`config.mk`:
```
export PLATFORM = ihp-sg13g2
export DESIGN_NAME = game_timer
export DESIGN_NICKNAME = d
export VERILOG_FILES = /design/src/rtl/hud_pkg.sv /design/src/rtl/sec_prescaler.sv /design/src/rtl/game_timer.sv
export SDC_FILE = /design/constraint.sdc
export NUM_CORES = 1
export LEC_CHECK = 0
export ABC_CLOCK_PERIOD_IN_PS = 2500
export BUFFER_PORTS_ARGS = -buffer_cell sg13g2_buf_2
export CAP_MARGIN = 20
export CORE_ASPECT_RATIO = 1.4
export CORE_MARGIN = 20
export CORE_UTILIZATION = 40
export DETAILED_ROUTE_END_ITERATION = 6
export GPL_ROUTABILITY_DRIVEN = 0
export PLACE_DENSITY_LB_ADDON = 0.2
export SLEW_MARGIN = 30
export SYNTH_ARGS = -nofsm -noshare
export SYNTH_HDL_FRONTEND = slang
export SYNTH_SLANG_ARGS = --single-unit
```
`constraint.sdc`:
```
create_clock -name clk -period 2.5 [get_ports clk]
set_clock_uncertainty 0.2 [all_clocks]
set_input_delay 0.25 -clock clk [delete_from_list [all_inputs] [get_ports clk]]
set_output_delay 0.25 -clock clk [all_outputs]
set_load 0.03 [all_outputs]
```
`src/rtl/hud_pkg.sv`:
```
// Shared HUD definitions: the timer state encoding and the limits of the
// two-digit seconds display that the timer and the digit renderer both use.
package hud_pkg;

    typedef enum logic [1:0] {
        IDLE    = 2'd0,
        RUNNING = 2'd1,
        PAUSED  = 2'd2,
        EXPIRED = 2'd3
    } timer_state_t;

    localparam int MAX_DISPLAY_SECONDS = 99;
    localparam int DIGIT_W             = 10;
    localparam int DIGIT_H             = 13;

endpackage

```
`src/rtl/sec_prescaler.sv`:
```
// Divides clk by CLK_HZ: tick pulses for one cycle on the enabled cycle where the
// counter sits at CLK_HZ-1. clr restarts the second; a disabled counter holds.
module sec_prescaler #(
    parameter int CLK_HZ = 25_000_000
) (
    input  logic clk,
    input  logic rst,
    input  logic clr,
    input  logic en,
    output logic tick
);

    localparam int PW = (CLK_HZ > 1) ? $clog2(CLK_HZ) : 1;
    localparam logic [PW-1:0] TERM = PW'(CLK_HZ - 1);

    logic [PW-1:0] r_cnt;

    assign tick = en && (r_cnt == TERM);

    always_ff @(posedge clk) begin
        if (rst || clr) begin
            r_cnt <= '0;
        end else if (en) begin
            r_cnt <= tick ? '0 : r_cnt + PW'(1);
        end
    end

endmodule

```
`src/rtl/game_timer.sv`:
```
// Round countdown timer feeding the HUD seconds display.
// Optional GAME_TIMER_FRAME_SYNC_EN: game_duration only updates on frame_start.
module game_timer
    import hud_pkg::*;
#(
    parameter int CLK_HZ        = 25_000_000,
    parameter int ROUND_SECONDS = 99
) (
    input  logic       clk,
    input  logic       rst,
    input  logic       start,
    input  logic       pause,
    input  logic       frame_start,
    output logic [6:0] game_duration,
    output logic       running,
    output logic       expired,
    output logic       time_up
);

    generate
        if (CLK_HZ < 2 || ROUND_SECONDS < 1 || ROUND_SECONDS > MAX_DISPLAY_SECONDS) begin : g_bad_param
            $error("game_timer: CLK_HZ must be >= 2 and ROUND_SECONDS in 1..99");
        end
    endgenerate

    localparam logic [6:0] RELOAD = 7'(ROUND_SECONDS);

    timer_state_t r_state, w_state_next;
    logic [6:0]   r_count, w_count_next;
    logic         r_time_up, w_time_up_next;
    logic         w_tick, w_en;

    // start overrides counting so a coincident tick can never decrement the reload
    assign w_en = (r_state == RUNNING) && !pause && !start;

    sec_prescaler #(.CLK_HZ(CLK_HZ)) u_prescaler (
        .clk  (clk),
        .rst  (rst),
        .clr  (start),
        .en   (w_en),
        .tick (w_tick)
    );

    always_ff @(posedge clk) begin
        if (rst) begin
            r_state   <= IDLE;
            r_count   <= RELOAD;
            r_time_up <= 1'b0;
        end else begin
            r_state   <= w_state_next;
            r_count   <= w_count_next;
            r_time_up <= w_time_up_next;
        end
    end

    always_comb begin
        w_state_next   = r_state;
        w_count_next   = r_count;
        w_time_up_next = 1'b0;
        if (start) begin
            w_state_next = RUNNING;
            w_count_next = RELOAD;
        end else begin
            case (r_state)
                RUNNING: begin
                    if (pause) begin
                        w_state_next = PAUSED;
                    end else if (w_tick) begin
                        if (r_count <= 7'd1) begin
                            w_count_next   = 7'd0;
                            w_state_next   = EXPIRED;
                            w_time_up_next = 1'b1;
                        end else begin
                            w_count_next = r_count - 7'd1;
                        end
                    end
                end
                PAUSED: begin
                    if (!pause) w_state_next = RUNNING;
                end
                default: ;
            endcase
        end
    end

    assign running = (r_state == RUNNING);
    assign expired = (r_state == EXPIRED);
    assign time_up = r_time_up;

`ifdef GAME_TIMER_FRAME_SYNC_EN
    logic [6:0] r_shadow;

    // The shadow samples the count after this edge's update, so the HUD matches state
    always_ff @(posedge clk) begin
        if (rst) begin
            r_shadow <= RELOAD;
        end else if (frame_start) begin
            r_shadow <= w_count_next;
        end
    end

    assign game_duration = r_shadow;
`else
    logic w_unused_frame_start;
    assign w_unused_frame_start = frame_start;
    assign game_duration        = r_count;
`endif

endmodule
```
==> results.tsv, run 1 <==
metric	value	unit
status	finished clean	
Pleak	278	nW
post-synth top area cell	dfrbpq_1	
XOR/XNOR share of the synthesized area	10.2	%
Mapped Area	3420	um2
crit path cell chain	nand4_1, or4_1, nor4_2, buf_1, nand3_1, a221oi_1	
row cnt	28	
Worst setup EP type	flop	
Syn. warnings	1	
total wire length	5150	um
CP Class	flop to flop	
worst-margin pin slew	0.387	ns
area delta synth->final	14.8	%
crit start category	flop	
Residual DRC	0	
sw frac	14.9	%
Yosys top cell area share	50.1	%
Max-Slew Margin vs Limit	84.6	%
Mapped Cells	210	
Top delay family on crit path	simple AND/OR/NAND/NOR gates	
I/O Buffers	13	
vias	1476	
Hold Slack	0.0149	ns
Comb pwr share	2.4	%
Initial DRT Pass Iterations	4	
worst hold-check path type	input port to flop	
vias in the first global route	1472	
post-route ant nets	0	
initial antenna violation count	0	
fmax	545	MHz
Setup violations, final	0	
Compound-Gate Fraction of Synth Area	5.30	%
largest net degree at the start of global routing	9	
WP data required	2.39	ns
Reg2Reg Setup Slack	0.67	ns
post-CTS setup repair buffer count	0	
Die X-Extent	118	um
count of final hold-check violations	0	
setup slack at placement	0.593	ns
routed len/inst	19.0	um
unrepaired setup endpoints after global routing	false	
Die H	149	um
routed vias/inst	5.45	
area post-placement	3760	um2
max-fanout violation count	0	
register bit total from synthesis	35	
core area	8230	um2
Top FF cell, synth	dfrbpq_1	
P_int	0.892	mW
Reg power frac	71.4	%
fin crit share	73.4	%
initial core utilization	41.6	%
dpl hpwl	3910	um
first-pass GRT wire length	8390	um
layout net count	273	
Max clock buf depth	2	
final instance area	3930	um2
Clock Latency Late Sink	0.23	ns
CTS root buf	buf_4	
all-layer global routing usage	4.36	%
Area contributors post-synth	dfrbpq_1 (50%), xnor2_1 (8.1%), nor2_1 (6.8%)	
Commonest cells post-synth	dfrbpq_1 (35), nor2_1 (32), xnor2_1 (19), inv_1 (15), nor4_1 (14)	
total congestion overflow	0	
most frequent cell after synthesis	dfrbpq_1	
Top Usage Layer GRT	Metal2	
part of the power in the clock network	26.1	%
WP buf/inv	1	
simple-gate share of the synthesized area	28.7	%
CTS tree	done	
Slew Viols, Final	0	
fraction of layout instances using a drive strength above 1	8.86	%
# IOs	15	
pwr dens	267	nW/um2
Metal2 usage	12.4	%
Setup WS post-layout	0.665	ns
Metal4 Usage GRT	0	%
Mapped Avg Cell Area	16.3	um2
max_cap viols	0	
slowest CP cell	nor4_2	
Metal3 GRT Util	5.91	%
CTS buffer count	9	
count of different cell masters after synthesis	32	
CP max stage delay	0.36	ns
Worst Path Arrival	1.72	ns
DR iter-0 viols	113	
Net Sw Power	0.156	mW
Ant. Diodes	0	
maximum vdd drop	1.42	mV
H-tree depth	3	
die area	17700	um2
largest family of logic cells by synthesized area	simple AND/OR/NAND/NOR gates	
Clock transition at path regs	0.04	ns
tap cell count	0	
mux contribution to synthesized area	0.530	%
Period minus WS final	1.83	ns
Setup TNS	0	ns
crit-path max FO	8	
clk sinks	35	
post-synthesis sequential area ratio	50.1	%
-- routing by layer --
metal / wire (um) / vias up / part of all wire (%)
Metal1: - / 819 / -
Metal2: 3060 / 639 / 59
Metal3: 2040 / 18 / 40
Metal4: 53 / 0 / 1.0
Metal5: 0 / - / 0
-- power by group through the flow --
stage | Clock [mW] | Sequential [mW] | Combinational [mW]
after floorplan | 0 | 0.758 | 0.0170
after global placement | 0 | 0.758 | 0.0238
after detailed placement | 0 | 0.758 | 0.0239
after CTS | 0.283 | 0.749 | 0.0250
after global routing | 0.305 | 0.748 | 0.0292
final | 0.274 | 0.749 | 0.0255
-- kinds of logic after synthesis --
logic type      Yosys count
compound gates           17
buf+inv                  24
flops                    35
simple gates            108
mux                       1
other cells               1
xor+xnor                 24
-- repair_timing --
action | CTS | global route
hold endpoints to repair | 2 | 0
hold buffers | 1 | 0
resized for setup | 0 | 0
-- path summary, 6_finish.rpt --
path | depth (start not counted) | start | endpoint
setup / recovery | 6 | u_prescaler.r_cnt[0] | game_duration[3]
hold / removal | 3 | start | r_state[0]
setup reg to reg | 6 | u_prescaler.r_cnt[0] | game_duration[3]
hold reg to reg | 2 | game_duration[6] | game_duration[6]
-- layout by cell type, fill, tap and decap left out, types with 3 or more instances in the layout --
cell,Yosys,final
and2_1,6,6
a21o_1,4,4
nor2b_1,3,3
a21oi_1,4,4
buf_4,1,9
nand3_1,10,10
nor3_1,7,7
nand2b_1,5,5
nor4_1,14,14
xnor2_1,19,19
dfrbpq_1,35,35
buf_2,1,13
o21ai_1,6,6
nand2_1,13,13
or2_1,3,3
nor2_1,32,32
inv_1,15,20
xor2_1,5,5
tiehi,1,35
nand4_1,6,6
buf_1,6,8
-- registers in the layout, summed over array words and instances, names as in the netlist --
signal	flops
r_state	2
time_up	1
game_duration	7
u_prescaler.r_cnt	25
-- cell type report --
class / instances / area (um2)
Clock buffer: 9 / 131
Clock inverter: 5 / 27.2
Fill cell: 497 / 4300
Inverter: 15 / 81.6
Multi-Input combinational cell: 150 / 1530
Sequential cell: 35 / 1710
Tie cell: 35 / 254
Timing Repair Buffer: 22 / 192
-- worst register-to-register path, stage by stage (launching register included) --
cell      delay [ns]
dfrbpq_1        0.23
nand4_1         0.16
or4_1           0.25
nor4_2          0.36
buf_1           0.20
nand3_1         0.12
a221oi_1        0.16
-- per-stage QoR --
step / total power [mW] / utilization (%) / instances
3_3_place_gp: 0.782 / 45.6 / 256
5_1_grt: 1.08 / 47.8 / 271
6_report: 1.05 / 47.8 / 271
2_1_floorplan: 0.775 / - / 244
3_5_place_dp: 0.782 / 45.6 / 256
4_1_cts: 1.06 / 47.8 / 271
No activity file was read; power rests on OpenSTA's default activity.
==> run 2, diff against run 1 <==
- ABC_AREA: unset -> 1
- ABC_CLOCK_PERIOD_IN_PS: 2500 -> 1680
- clock period: 2.5 -> 1.68 ns (I/O delays scaled with it)
==> run 2 against run 1 <==
  * Wire length up 14%
  * Largest cell class unchanged
  * Synthesized area up 1.0%
  * Highest routed layer unchanged
  * Utilization up 3.4 points
==> results.tsv, run 2 <==
metric	value	unit
Die X-Extent	119	um
worst hold-check path type	input port to flop	
crit-path max FO	7	
count of different cell masters after synthesis	27	
Pleak	261	nW
worst-margin pin slew	0.294	ns
Clock Latency Late Sink	0.23	ns
area delta synth->final	22.5	%
Biggest register	u_prescaler.r_cnt	
Period minus WS final	1.62	ns
Mapped Cells	244	
Die H	150	um
H-tree depth	3	
Ant. Diodes	0	
most frequent cell after synthesis	nor2_1	
Mapped Area	3460	um2
CP Class	input port to flop	
Max clock buf depth	2	
vias	1713	
pwr dens	372	nW/um2
crit start category	input port	
clk sinks	35	
register area	1730	um2
multi-input logic area	1520	um2
post-synth top area cell	dfrbpq_1	
tap cell count	0	
I/O Buffers	13	
vias in the first global route	1672	
# IOs	15	
Metal2 usage	14.0	%
Mapped Avg Cell Area	14.2	um2
maximum vdd drop	3.18	mV
count of final hold-check violations	0	
fraction of layout instances using a drive strength above 1	17.1	%
Worst Path Arrival	1.54	ns
unrepaired setup endpoints after global routing	true	
row cnt	28	
Metal4 Usage GRT	0	%
Slew Viols, Final	0	
die area	17800	um2
layout net count	330	
CTS buffer count	9	
Max-Slew Margin vs Limit	88.3	%
max_cap viols	0	
final instance area	4230	um2
fillcell total	517	
Initial DRT Pass Iterations	4	
crit path cell chain	dlygate4sd3_1, buf_2, inv_2, nand3_1, buf_8, inv_8, nand4_1, nor3_2, buf_1, nand4_1, nand2_1, nor2b_2	
Yosys top cell area share	49.6	%
Syn. warnings	1	
hold depth	5	
Residual DRC	0	
Commonest cells post-synth	nor2_1 (38), inv_1 (37), dfrbpq_1 (35), nand2_1 (34), nor3_1 (21)	
Metal3 GRT Util	6.85	%
CTS tree	done	
DR iter-0 viols	69	
total wire length	5890	um
largest net degree at the start of global routing	9	
Area contributors post-synth	dfrbpq_1 (50%), nor2_1 (8.0%), nand2_1 (7.1%)	
CTS root buf	buf_4	
Top Usage Layer GRT	Metal2	
commonest non-fill, non-tap cell in the layout	inv_1	
slowest CP cell	dlygate4sd3_1	
register bit total from synthesis	35	
Setup TNS	0	ns
fin crit share	96.5	%
routed vias/inst	5.22	
Setup violations, final	0	
post-synthesis sequential area ratio	49.6	%
routed len/inst	18.0	um
commonest non-fill, non-tap cells in the layout	inv_1 (41), nor2_1 (36), tiehi (35)	
fmax	617	MHz
max reg flops	25	
Clock transition at path regs	0.04	ns
total congestion overflow	0	
first-pass GRT wire length	9480	um
dpl hpwl	4370	um
initial antenna violation count	0	
crit-path most repeated cell	nand4_1	
area post-placement	3870	um2
post-route ant nets	0	
Hold Slack	0.0866	ns
core area	8280	um2
initial core utilization	41.8	%
WP data required	1.59	ns
Worst R2R Path Depth	10	
Top FF cell, synth	dfrbpq_1	
CP max stage delay	0.36	ns
max-fanout violation count	0	
status	finished clean	
all-layer global routing usage	4.96	%
Core Util, Final	51.1	%
Worst setup EP type	flop	
run 2: per-layer routing:
layer,up-vias,routed length [um]
Metal5,-,0
Metal4,0,159
Metal3,32,2280
Metal2,732,3450
Metal1,949,-
run 2: where the power goes:
| part | internal, mW | total [mW] | switching, mW |
|---|---|---|---|
| clock | 0.205 | 0.412 | 0.207 |
| sequential | 1.11 | 1.12 | 0.000867 |
| combinational | 0.0156 | 0.0468 | 0.0312 |
run 2: critical path: cells and delay by family:
family	cells	cell delay, ns
buf+inv	6	0.74
simple gates	6	0.62
run 2: area by class of cell:
| cell class | count | area share, % |
|---|---|---|
| multi-input combinational | 167 | 35.8 |
| clock buffer | 9 | 3.08 |
| timing repair buffer | 38 | 8.31 |
| clock inverter | 5 | 0.643 |
| inverter | 39 | 5.40 |
| sequential | 35 | 40.7 |
| tie | 35 | 6.00 |
run 2: through the flow:
step | setup slack, ns | instances | power, mW
2_1_floorplan | 0.238 | 278 | 1.15
3_3_place_gp | 0.150 | 298 | 1.17
3_5_place_dp | 0.128 | 298 | 1.17
4_1_cts | 0.0506 | 315 | 1.59
5_1_grt | -0.0160 | 328 | 1.62
6_report | 0.0593 | 328 | 1.57
run 2: worst paths after layout:
check | from | endpoint | slack (ns)
worst min register to register | game_duration[6] | game_duration[6] | 0.10
worst min-delay path | start | u_prescaler.r_cnt[23] | 0.09
worst max register to register | u_prescaler.r_cnt[8] | u_prescaler.r_cnt[24] | 0.10
worst max-delay path | pause | u_prescaler.r_cnt[24] | 0.06
run 2: logic make-up after synthesis:
group / Yosys count / share of synthesized area, %
simple gates: 146 / 37.1
buf+inv: 41 / 6.98
flops: 35 / 49.6
compound gates: 18 / 4.88
xor+xnor: 3 / 1.26
other cells: 1 / 0.210
run 2: repair_timing:
item	CTS	global route
hold endpoints to repair	2	0
setup buffers	0	13
gates resized for setup	0	14
endpoints found under the setup margin	0	7
hold buffers	3	0
